<file path="src/rtl/axis_fringe_generator_pkg.sv">
// axis_fringe_pkg: state encoding, phase constants and quadrature mapping for the fringe generator
package axis_fringe_pkg;
    typedef enum logic {IDLE = 1'b0, MOVE = 1'b1} state_t;
    localparam logic [1:0] PH0 = 2'd0;
    localparam logic [1:0] PH1 = 2'd1;
    localparam logic [1:0] PH2 = 2'd2;
    localparam logic [1:0] PH3 = 2'd3;
    function automatic logic [1:0] quad_map(input logic [1:0] ph);
        return {ph == PH2 || ph == PH3, ph == PH1 || ph == PH2};
    endfunction
endpackage

</file>
<file path="src/rtl/axis_fringe_generator_dwell_timer.sv">
// fringe_dwell_timer: counts enabled handshakes and pulses on the last one of each dwell period
module fringe_dwell_timer (
    input  logic        aclk,
    input  logic        aresetn,
    input  logic        clr,
    input  logic        en,
    input  logic [15:0] dwell_l,
    output logic        tick
);
    logic [15:0] cnt;
    assign tick = en && cnt == dwell_l - 16'd1;
    always_ff @(posedge aclk) begin
        if (!aresetn || clr)
            cnt <= '0;
        else if (en)
            cnt <= tick ? '0 : cnt + 16'd1;
    end
endmodule

</file>
<file path="src/rtl/axis_fringe_generator.sv">
// axis_fringe_generator: walks a quadrature square-wave stream from its position to a commanded target
module axis_fringe_generator
    import axis_fringe_pkg::*;
#(
    parameter int S_AXIS_TDATA_WIDTH = 16,
    parameter int M_AXIS_TDATA_WIDTH = 32
) (
    input  logic                          aclk,
    input  logic                          aresetn,
    input  logic [14:0]                   amplitude,
    input  logic [15:0]                   dwell,
    input  logic                          S_AXIS_tvalid,
    input  logic [S_AXIS_TDATA_WIDTH-1:0] S_AXIS_tdata,
    output logic                          S_AXIS_tready,
    input  logic                          M_AXIS_tready,
    output logic                          M_AXIS_tvalid,
    output logic [M_AXIS_TDATA_WIDTH-1:0] M_AXIS_tdata,
    output logic                          busy
);
    localparam int QW = S_AXIS_TDATA_WIDTH + 2;
    localparam int HW = M_AXIS_TDATA_WIDTH / 2;
    state_t                state;
    logic signed [QW-1:0]  q, target_q, s_target, q_step, q_next;
    logic [14:0]           amp, amp_next;
    logic [15:0]           dwell_l;
    logic                  s_hs, m_hs, tick;
    logic [1:0]            pos;
    logic signed [HW-1:0]  amp_p, amp_n;

    assign S_AXIS_tready = state == IDLE;
    assign busy          = state == MOVE;
    assign s_hs          = S_AXIS_tvalid && state == IDLE;
    assign m_hs          = M_AXIS_tvalid && M_AXIS_tready && state == MOVE;
    assign s_target      = {S_AXIS_tdata, 2'b00};
    assign q_step        = (target_q > q) ? q + QW'(1) : q - QW'(1);
    assign q_next        = tick ? q_step : q;
    assign amp_next      = s_hs ? amplitude : amp;
    // Output sample is built from next-state values so it tracks q one cycle after the step handshake.
    assign pos           = quad_map(q_next[1:0]);
    assign amp_p         = HW'(amp_next);
    assign amp_n         = -amp_p;

    fringe_dwell_timer u_timer (
        .aclk    (aclk),
        .aresetn (aresetn),
        .clr     (s_hs),
        .en      (m_hs),
        .dwell_l (dwell_l),
        .tick    (tick)
    );

    always_ff @(posedge aclk) begin
        if (!aresetn) begin
            state         <= IDLE;
            q             <= '0;
            target_q      <= '0;
            amp           <= '0;
            dwell_l       <= 16'd1;
            M_AXIS_tvalid <= 1'b0;
            M_AXIS_tdata  <= '0;
        end else begin
            M_AXIS_tvalid <= 1'b1;
            M_AXIS_tdata  <= {pos[1] ? amp_p : amp_n, pos[0] ? amp_p : amp_n};
            q             <= q_next;
            amp           <= amp_next;
            if (s_hs) begin
                target_q <= s_target;
                dwell_l  <= (dwell == 16'd0) ? 16'd1 : dwell;
                state    <= (s_target == q) ? IDLE : MOVE;
            end else if (tick && q_step == target_q) begin
                state <= IDLE;
            end
        end
    end
endmodule

</file>
<file path="config.mk">
export PLATFORM = asap7
export DESIGN_NAME = axis_fringe_generator
export DESIGN_NICKNAME = d
export VERILOG_FILES = /design/src/rtl/axis_fringe_generator_pkg.sv /design/src/rtl/axis_fringe_generator_dwell_timer.sv /design/src/rtl/axis_fringe_generator.sv
export SDC_FILE = /design/constraint.sdc
export NUM_CORES = 1
export LEC_CHECK = 0
export BUFFER_PORTS_ARGS = -buffer_cell BUFx2_ASAP7_75t_R
export CORE_AREA = 1 1 14.6 14.8
export CORNER = TC
export CTS_CLUSTER_SIZE = 16
export DETAILED_ROUTE_END_ITERATION = 16
export DIE_AREA = 0 0 15.6 15.8
export PLACE_DENSITY = 0.79
export SETUP_SLACK_MARGIN = 15.0
export SYNTH_ARGS = -nofsm -noshare
export SYNTH_HDL_FRONTEND = slang
export SYNTH_SLANG_ARGS = --single-unit
</file>
<file path="constraint.sdc">
# times in ps, capacitances in fF
create_clock -name aclk -period 790 [get_ports aclk]
set_clock_uncertainty 15 [all_clocks]
set_input_delay 39.5 -clock aclk [delete_from_list [all_inputs] [get_ports aclk]]
set_output_delay 39.5 -clock aclk [all_outputs]
set_load 1 [all_outputs]
</file>
==> results_dict.tcl, run 1 <==
set metrics [dict create \
    endpoint "busy" \
    synth_ff_type "DFFHQNx1" \
    m4_length_um 248 \
    layout_setup_ws_ps 78.1 \
    worstHoldPathType "in -> reg" \
    cts-resized-gates 0 \
    yosysTopAreaCell "DFFHQNx1" \
    endpoint_kind "flop" \
    worstReg2RegEnd "busy" \
    slew_violations 0 \
    row_count 50 \
    drive_gt1_share_pct 45.1 \
    start_util_pct 59.4 \
    setup_tns_ps 0 \
    syn_area_per_cell_um2 0.126 \
    nFillCells 910 \
    seqCellArea_um2 33.0 \
    grt_pass1_wl_mm 3.53 \
    numCtsBuffers 17 \
    crit_type "reg -> reg" \
    cp.arrival_ps 773 \
    synth.top_cell.area_share_pct 30.3 \
    powerDensity_nw_per_um2 4610 \
    top_layer_used "M5" \
    clock.fmax_ghz 1.40 \
    hold_viol 0 \
    die_w_um 15.6 \
    crit_fanout 25 \
    vias 8193 \
    ys_warn_count 1 \
    async_flop_share_pct 0 \
    port_buffers 85 \
    leakage_nw 113 \
    syn_inst 862 \
    core_area_um2 183 \
    m3_length_mm 1.10 \
    die-area_um2 246 \
    syn_to_final_growth_pct 15.3 \
    grt_max_degree 77 \
    period_needed_ps 712 \
    rsz0062_at_grt "no" \
    cts_tree "built" \
    grt_overflow 0 \
    synth_cell_types 40 \
    critPathLaunchType "flop" \
    r2r-start "q[13]" \
    cts_root_buffer "BUFx4" \
    maxCapViolCount 0 \
    synthTopCellsByArea "DFFHQNx1 30%, XNOR2x2 11%, NAND2x1 5.5%, OA211x2 5.0%, AND3x1 4.8%" \
    status "completed" \
    setup_viol 0 \
    multi_input_area_um2 67.8 \
    whs_ps 3.02 \
    ys_seq_area_share_pct 30.3 \
    cts_max_path_buffers 2 \
    tightest_slew_ps 183 \
    min_from "S_AXIS_tdata[15]" \
    wl_m2_um 854 \
    vias_per_cell 7.43 \
    r2r_cells 17 \
    drc 0 \
    post-dp-hpwl_mm 1.59 \
    first_pass_iters 4 \
    dpl_worst_slack_ps 86.9 \
    gp_congestion 0.595 \
    antennaDiodeCount 0 \
    clk_latency_ps 87 \
    max-slew-margin-rel_pct 42.7 \
    fin_crit_sh_pct 90.1 \
    antenna_left 0 \
    pin_count 86 \
    grt_pass1_vias 7326 \
    cts.sinks 113 \
    post_drt_wl_per_cell_um 2.05 \
    ff2ff_setup_slack_ps 78 \
    synth_area_um2 109 \
    dp_cells 998 \
    drtIter0Drc 222 \
    track_usage_pct 11.1 \
    syn_nets 914 \
    final_nets 1042 \
    ir_drop_v 0.00164 \
    critPathLaunch "q[13]" \
    cp.required_ps 851 \
    totalWireLength_mm 2.27 \
    yosys_register_bits 113 \
    clkTransAtPathRegs_ps 14 \
    htree_levels 4 \
    die_h_um 15.8 \
    finalNonFillerCells 1103 \
]
-- logic make-up (layout without fill, tap and decap cells) --
kind of cell / count (synthesis) / in the layout / synth area share (%)
AND/OR/NAND/NOR: 327 / 327 / 28.2
AO/OA/AOI/OAI: 189 / 189 / 20.1
adder cells (fa/ha/maj): 4 / 4 / 0.550
buffers and inverters: 137 / 278 / 7.34
flip-flops: 113 / 113 / 30.3
XOR/XNOR: 92 / 92 / 13.6
-- timing repair --
action / in CTS / in global routing
endpoints found under the setup margin: 0 / 0
setup buffers: 0 / 0
hold buffers: 70 / 3
endpoints found under the hold margin: 50 / 3
-- cell type report --
class | count | share of cell area, %
clock buffers | 29 | 4.56
clock inverters | 3 | 0.198
inverters | 81 | 2.85
multi-input cells | 612 | 54.1
flip-flops and latches | 113 | 26.3
well taps | 100 | 2.33
repair buffers | 165 | 9.68
-- power by group --
| group | internal (mW) | leakage, nW | total (mW) | switching [mW] |
|---|---|---|---|---|
| logic | 0.0835 | 78.8 | 0.159 | 0.0757 |
| clock network | 0.149 | 8.72 | 0.223 | 0.0735 |
| registers | 0.187 | 25.4 | 0.196 | 0.00940 |
-- per-stage QoR --
| step | power (mW) | utilization [%] | instance area, um2 |
|---|---|---|---|
| finish | 0.578 | 68.5 | 125 |
| global route | 0.592 | 68.5 | 125 |
| CTS | 0.578 | 68.4 | 125 |
| detailed placement | 0.352 | 62.4 | 114 |
| global placement | 0.352 | 62.4 | 114 |
| floorplan | 0.332 | - | 109 |
-- worst min path at each step --
stage / to / slack, ps / cells after the start
6_report: target_q[17] / 3 / 3
3_5_place_dp: u_timer.cnt[10] / 54 / 2
3_3_place_gp: u_timer.cnt[10] / 54 / 2
5_1_grt: target_q[17] / 0.3 / 3
2_1_floorplan: M_AXIS_tvalid / 14 / 0
4_1_cts: amp[6] / 0.03 / 5
-- cells in the final DEF, fill, tap and decap left out, types with 10 or more instances in the layout --
cell type / synthesis / layout
OR5x1: 10 / 10
AND2x2: 55 / 55
BUFx2: 43 / 159
XNOR2x2: 72 / 72
NOR2x1: 26 / 26
NAND2x1: 69 / 69
OA211x2: 47 / 47
INVx1: 80 / 80
OR3x1: 37 / 37
OA21x2: 31 / 31
AND3x1: 60 / 60
AO21x1: 39 / 39
XOR2x2: 20 / 20
OR4x1: 15 / 15
AND4x1: 19 / 19
DFFHQNx1: 113 / 113
OAI21x1: 23 / 23
AOI21x1: 18 / 18
BUFx10: 0 / 20
OR2x2: 16 / 16
-- layer usage --
metal / global-route usage, % / vias up
M7: 0 / -
M6: 0 / 0
M5: 2.95 / 0
M4: 2.81 / 62
M3: 22.5 / 548
M2: 25.9 / 4362
M1: - / 3221
-- cell usage after synthesis (all sizes together), types with 2 or more instances --
master  instances
AO221           2
AOI21          18
DFFHQN        113
OR4            15
AO32            3
BUF            56
AO21           39
AND4           19
AND5            8
AO22            8
MAJ             3
XOR2           20
OA21           31
NOR2           26
OA31            4
NOR3            4
AO31            2
OR5            10
AOI211          5
OAI22           2
OA211          47
AND2           55
OAI21          23
AND3           60
INV            81
AOI22           2
OR2            16
XNOR2          72
NAND2          69
OR3            37
NAND3           8
-- worst max-delay path: stages, from the launching register on --
cell and delay [ps]:
DFFHQNx1 83, XOR2x2 46, OR4x1 49, AO21x1 26, OR3x1 40, NAND3x2 29, OAI21x1 19, INVx3 40
FAx1 51, INVx1 35, AND2x2 29, AND4x1 41, NAND3x1 19, AND3x1 22, OR4x1 31, OR5x1 48
OR5x1 51, OA31x2 26
-- state kept, by name, indices dropped and copies added, names as in the netlist --
| signal | cells |
|---|---|
| q | 18 |
| amp | 14 |
| M_AXIS_tvalid | 1 |
| busy | 1 |
| dwell_l | 16 |
| u_timer.cnt | 16 |
| target_q | 16 |
| M_AXIS_tdata | 31 |
Note: power is estimated with default switching activity, not from simulation.
==> run 2: changes to the inputs <==
==> constraint.sdc (replaced) <==
# times in ps, capacitances in fF
create_clock -name aclk -period 790 [get_ports aclk]
set_clock_uncertainty 15 [all_clocks]
set_input_delay 158 -clock aclk [delete_from_list [all_inputs] [get_ports aclk]]
set_output_delay 158 -clock aclk [all_outputs]
set_load 1 [all_outputs]
==> results_dict.tcl, run 2 (same netlist as run 1, synthesis figures left out) <==
set metrics [dict create \
    r2r-start "q[15]" \
    period_needed_ps 712 \
    holdBufCountCts 0 \
    htree_levels 4 \
    worstHoldPathType "reg -> reg" \
    clkTransAtPathRegs_ps 15 \
    final_nets 970 \
    min_from "amp[6]" \
    ir_drop_v 0.00138 \
    hold_end "amp[6]" \
    first_pass_iters 4 \
    largestRegisters "M_AXIS_tdata: 31 flops, q: 18 flops" \
    rsz0062_at_grt "no" \
    powerDensity_nw_per_um2 4860 \
    post-cts-setup-buffers 0 \
    min_path_cells 2 \
    track_usage_pct 10.8 \
    fin_crit_sh_pct 90.1 \
    grt_max_degree 93 \
    drc 0 \
    post-dp-hpwl_mm 1.61 \
    cp.arrival_ps 775 \
    grt_overflow 0 \
    sequentialPowerShare_pct 33.3 \
    worstReg2RegEnd "busy" \
    totalWireLength_mm 2.17 \
    drive_gt1_share_pct 40.8 \
    m4_length_um 241 \
    tightest_slew_ps 204 \
    gp_congestion 0.602 \
    maxCapViolCount 0 \
    largest_reg_flops 31 \
    m3_length_mm 1.04 \
    numCtsBuffers 17 \
    row_count 50 \
    syn_to_final_growth_pct 11.3 \
    max-slew-margin-rel_pct 36.3 \
    nFillCells 965 \
    post_drt_wl_per_cell_um 2.11 \
    die_w_um 15.6 \
    drtIter0Drc 173 \
    die_h_um 15.8 \
    setup_tns_ps 0 \
    clock.fmax_ghz 1.40 \
    cts-resized-gates 0 \
    power_switching_mw 0.165 \
    p_sw_share_pct 28.1 \
    cts_root_buffer "BUFx4" \
    largest_register "M_AXIS_tdata" \
    critPathLaunchType "flop" \
    port_buffers 85 \
    cp.required_ps 853 \
    wl_m2_um 823 \
    setup_viol 0 \
    cts_max_path_buffers 2 \
    ff2ff_setup_slack_ps 78 \
    leakage_nw 109 \
    p_int_mw 0.423 \
    antenna_left 0 \
    vias 7765 \
    endpoint_kind "flop" \
    vias_per_cell 7.53 \
    cts.sinks 113 \
    crit_fanout 25 \
    r2r_cells 17 \
    core_area_um2 183 \
    p_comb_share_pct 26.0 \
    power_mw 0.589 \
    status "completed" \
    start_util_pct 59.4 \
    cts_tree "built" \
    antennaDiodeCount 0 \
    hold_viol 0 \
    multi_input_area_um2 67.8 \
    clk_latency_ps 85 \
    slew_violations 0 \
    pwr-share-clk_pct 40.8 \
    pin_count 86 \
    die-area_um2 246 \
    crit_type "reg -> reg" \
    final_cell_mix "113 x DFFHQNx1, 85 x BUFx2, 80 x INVx1" \
    grt_pass1_vias 6915 \
    final_common_cell "DFFHQNx1" \
    seqCellArea_um2 33.0 \
    grt_pass1_wl_mm 3.40 \
]
==> run 2: changes by cell type in the layout (fill, tap and decap cells not counted) <==
cell	change
BUFx10	-2
BUFx2	-74
BUFx24	+2
BUFx3	+1
BUFx4f	-4
CKINVDCx5p33	+2
INVx6	+3
==> run 2: metrics by stage <==
step / hold WS [ps] / setup WS (ps) / cells / utilization (%) / instance area, um2
final: 54.8 / 78.1 / 1031 / 66.2 / 121
after global routing: 57.4 / 59.7 / 1031 / 66.2 / 121
after CTS: 55.1 / 83.1 / 1031 / 66.2 / 121
after detailed placement: 54.7 / 89.2 / 999 / 62.4 / 114
after global placement: 54.3 / 101 / 999 / 62.4 / 114
after floorplan: 51.9 / 89.4 / 862 / - / 109
==> run 2: per-layer routing <==
metal	vias to the layer above	GRT usage [%]
M7	-	0
M6	0	0
M5	2	3.06
M4	66	3.07
M3	478	21.4
M2	4142	24.9
M1	3077	-
==> run 2: critical path, stage by stage (launching register included) <==
cell	delay, ps
DFFHQNx1	85
XOR2x2	51
OR4x1	46
AO21x1	27
OR3x1	40
NAND3x2	27
OAI21x1	19
INVx3	39
FAx1	50
INVx1	35
AND2x2	30
AND4x1	41
NAND3x1	19
AND3x1	22
OR4x1	32
OR5x1	47
OR5x1	50
OA31x2	26
==> run 2: area by class of cell <==
cell class | instances | share of cell area [%]
multi-input combinational | 612 | 56.0
sequential | 113 | 27.2
timing repair buffer | 93 | 5.70
clock buffer | 24 | 4.66
inverter | 81 | 2.95
tap | 100 | 2.41
clock inverter | 8 | 1.02
==> run 2: worst max-delay path by stage <==
stage                     startpoint   end  slack (ps)
after floorplan                 q[1]  busy          89
after global placement         q[13]  busy         101
after detailed placement       q[15]  busy          89
after CTS                      q[15]  busy          83
after global routing           q[13]  busy          60
final                          q[15]  busy          78
==> run 2: power by group through the flow <==
stage | Clock, mW | Sequential, mW | Combinational (mW)
after floorplan | 0 | 0.199 | 0.133
after global placement | 0 | 0.201 | 0.151
after detailed placement | 0 | 0.201 | 0.152
after CTS | 0.242 | 0.196 | 0.152
after global routing | 0.248 | 0.196 | 0.159
final | 0.240 | 0.196 | 0.153
==> run 3: changes to the inputs <==
--- a/config.mk
+++ b/config.mk
@@ -11,8 +11,10 @@
 export CTS_CLUSTER_SIZE = 16
 export DETAILED_ROUTE_END_ITERATION = 16
 export DIE_AREA = 0 0 15.6 15.8
-export PLACE_DENSITY = 0.79
+export MAX_ROUTING_LAYER = M5
+export PLACE_DENSITY = 0.82
 export SETUP_SLACK_MARGIN = 15.0
+export SKIP_LAST_GASP = 1
 export SYNTH_ARGS = -nofsm -noshare
 export SYNTH_HDL_FRONTEND = slang
 export SYNTH_SLANG_ARGS = --single-unit
==> results_dict.tcl, run 3 (same netlist as run 1, synthesis figures left out) <==
set metrics [dict create \
    row_count 50 \
    min_path_cells 2 \
    p_int_mw 0.410 \
    cts_tree "built" \
    totalWireLength_mm 2.15 \
    setup_tns_ps 0 \
    final_cell_mix "113 x DFFHQNx1, 86 x BUFx2, 80 x INVx1" \
    m4_length_um 228 \
    largest_register "M_AXIS_tdata" \
    hold_viol 0 \
    grt_pass1_vias 6998 \
    powerDensity_nw_per_um2 4720 \
    syn_to_final_growth_pct 10.3 \
    first_pass_iters 4 \
    r2r_cells 17 \
    r2r-start "q[15]" \
    clock.fmax_ghz 1.40 \
    leakage_nw 108 \
    tightest_slew_ps 269 \
    pwr-share-clk_pct 38.4 \
    sequentialPowerShare_pct 34.6 \
    start_util_pct 59.4 \
    setup_viol 0 \
    port_buffers 85 \
    vias 7748 \
    cpPeakStageDelay_ps 84 \
    antennaDiodeCount 0 \
    pin_count 86 \
    track_usage_pct 14.0 \
    post_drt_wl_per_cell_um 2.08 \
    status "completed" \
    die_w_um 15.6 \
    hold_end "amp[6]" \
    finalNonFillerCells 1030 \
    vias_per_cell 7.52 \
    m3_length_mm 1.02 \
    clk_latency_ps 84 \
    cts_max_path_buffers 2 \
    cts.sinks 113 \
    p_comb_share_pct 27.0 \
    post-cts-setup-buffers 0 \
    drive_gt1_share_pct 40.8 \
    critPathLaunchType "flop" \
    period_needed_ps 715 \
    die-area_um2 246 \
    cp.arrival_ps 776 \
    ff2ff_setup_slack_ps 75 \
    numCtsBuffers 17 \
    ir_drop_v 0.00170 \
    grt_pass1_wl_mm 3.40 \
    dp_cells 999 \
    cp.required_ps 851 \
    final_common_cell "DFFHQNx1" \
    crit_fanout 25 \
    largest_reg_flops 31 \
    power_switching_mw 0.156 \
    worstHoldPathType "reg -> reg" \
    worstReg2RegEnd "busy" \
    whs_ps 54.4 \
    critPathTopFamily "simple AND/OR/NAND/NOR gates" \
    power_mw 0.566 \
    path_buf_inv 2 \
    antenna_left 0 \
    drtIter0Drc 152 \
    wl_m2_um 831 \
    cts_root_buffer "BUFx4" \
    maxCapViolCount 0 \
    fin_crit_sh_pct 90.6 \
    core_area_um2 183 \
    final_nets 970 \
    gp_congestion 0.705 \
    htree_levels 4 \
    grt_max_degree 93 \
    max-slew-margin-rel_pct 16.0 \
    largestRegisters "M_AXIS_tdata: 31 flops, q: 18 flops" \
    holdBufCountCts 0 \
    p_sw_share_pct 27.5 \
    drc 0 \
    endpoint_kind "flop" \
    post-dp-hpwl_mm 1.61 \
    crit_chain "XOR2x2, OR4x1, AO21x1, OR3x1, NAND3x2, OAI21x1, INVx3, FAx1, INVx1, AND2x2, AND4x1, NAND3x1, AND3x1, OR4x1, OR5x1, OR5x1, OA31x2" \
    rsz0062_at_grt "no" \
    cts-resized-gates 0 \
    die_h_um 15.8 \
    min_from "amp[6]" \
    crit_path_top_delay_cell "DFFHQNx1" \
    grt_overflow 0 \
    nFillCells 931 \
    crit_type "reg -> reg" \
    clkTransAtPathRegs_ps 14 \
    slew_violations 0 \
]
run 3: area by class of cell:
type	count	area (um2)	area share (%)
Sequential cell	113	33.0	27.5
Multi-Input combinational cell	612	67.8	56.5
Inverter	81	3.57	2.98
Clock inverter	3	0.292	0.243
Tap cell	100	2.92	2.43
Timing Repair Buffer	93	6.90	5.75
Clock buffer	28	5.51	4.59
run 3: worst max-delay path by stage:
stage / to / from / cells after the start
2_1_floorplan: busy / q[1] / 20
5_1_grt: busy / q[13] / 17
4_1_cts: busy / q[15] / 17
6_report: busy / q[15] / 17
3_5_place_dp: busy / q[13] / 17
3_3_place_gp: busy / q[15] / 17
run 3: worst register-to-register path, stage by stage (launching register included):
cell      delay, ps
DFFHQNx1         84
XOR2x2           50
OR4x1            46
AO21x1           27
OR3x1            39
NAND3x2          29
OAI21x1          20
INVx3            39
FAx1             57
INVx1            35
AND2x2           30
AND4x1           41
NAND3x1          20
AND3x1           22
OR4x1            32
OR5x1            47
OR5x1            51
OA31x2           26
run 3: power by group through the flow:
stage	sequential, mW	combinational, mW	clock [mW]
CTS	0.196	0.152	0.219
detailed placement	0.201	0.151	0
global placement	0.201	0.150	0
finish	0.196	0.153	0.217
floorplan	0.199	0.133	0
global route	0.197	0.159	0.225
run 3: layer usage:
layer  share of wire (%)  vias to the layer above  GRT usage, %
M1                     -                     3076             -
M3                    48                      478          21.7
M5                   2.9                        0          2.75
M2                    39                     4126          24.2
M7                     0                        -             -
M4                    11                       68          3.59
M6                     0                        0             -
run 3: stage by stage:
stage | worst slack [ps] | area (um2) | util [%]
final | 74.5 | 120 | 65.6
after global routing | 58.0 | 120 | 65.6
after detailed placement | 92.5 | 114 | 62.4
after CTS | 86.9 | 120 | 65.6
after floorplan | 89.4 | 109 | -
after global placement | 101 | 114 | 62.4
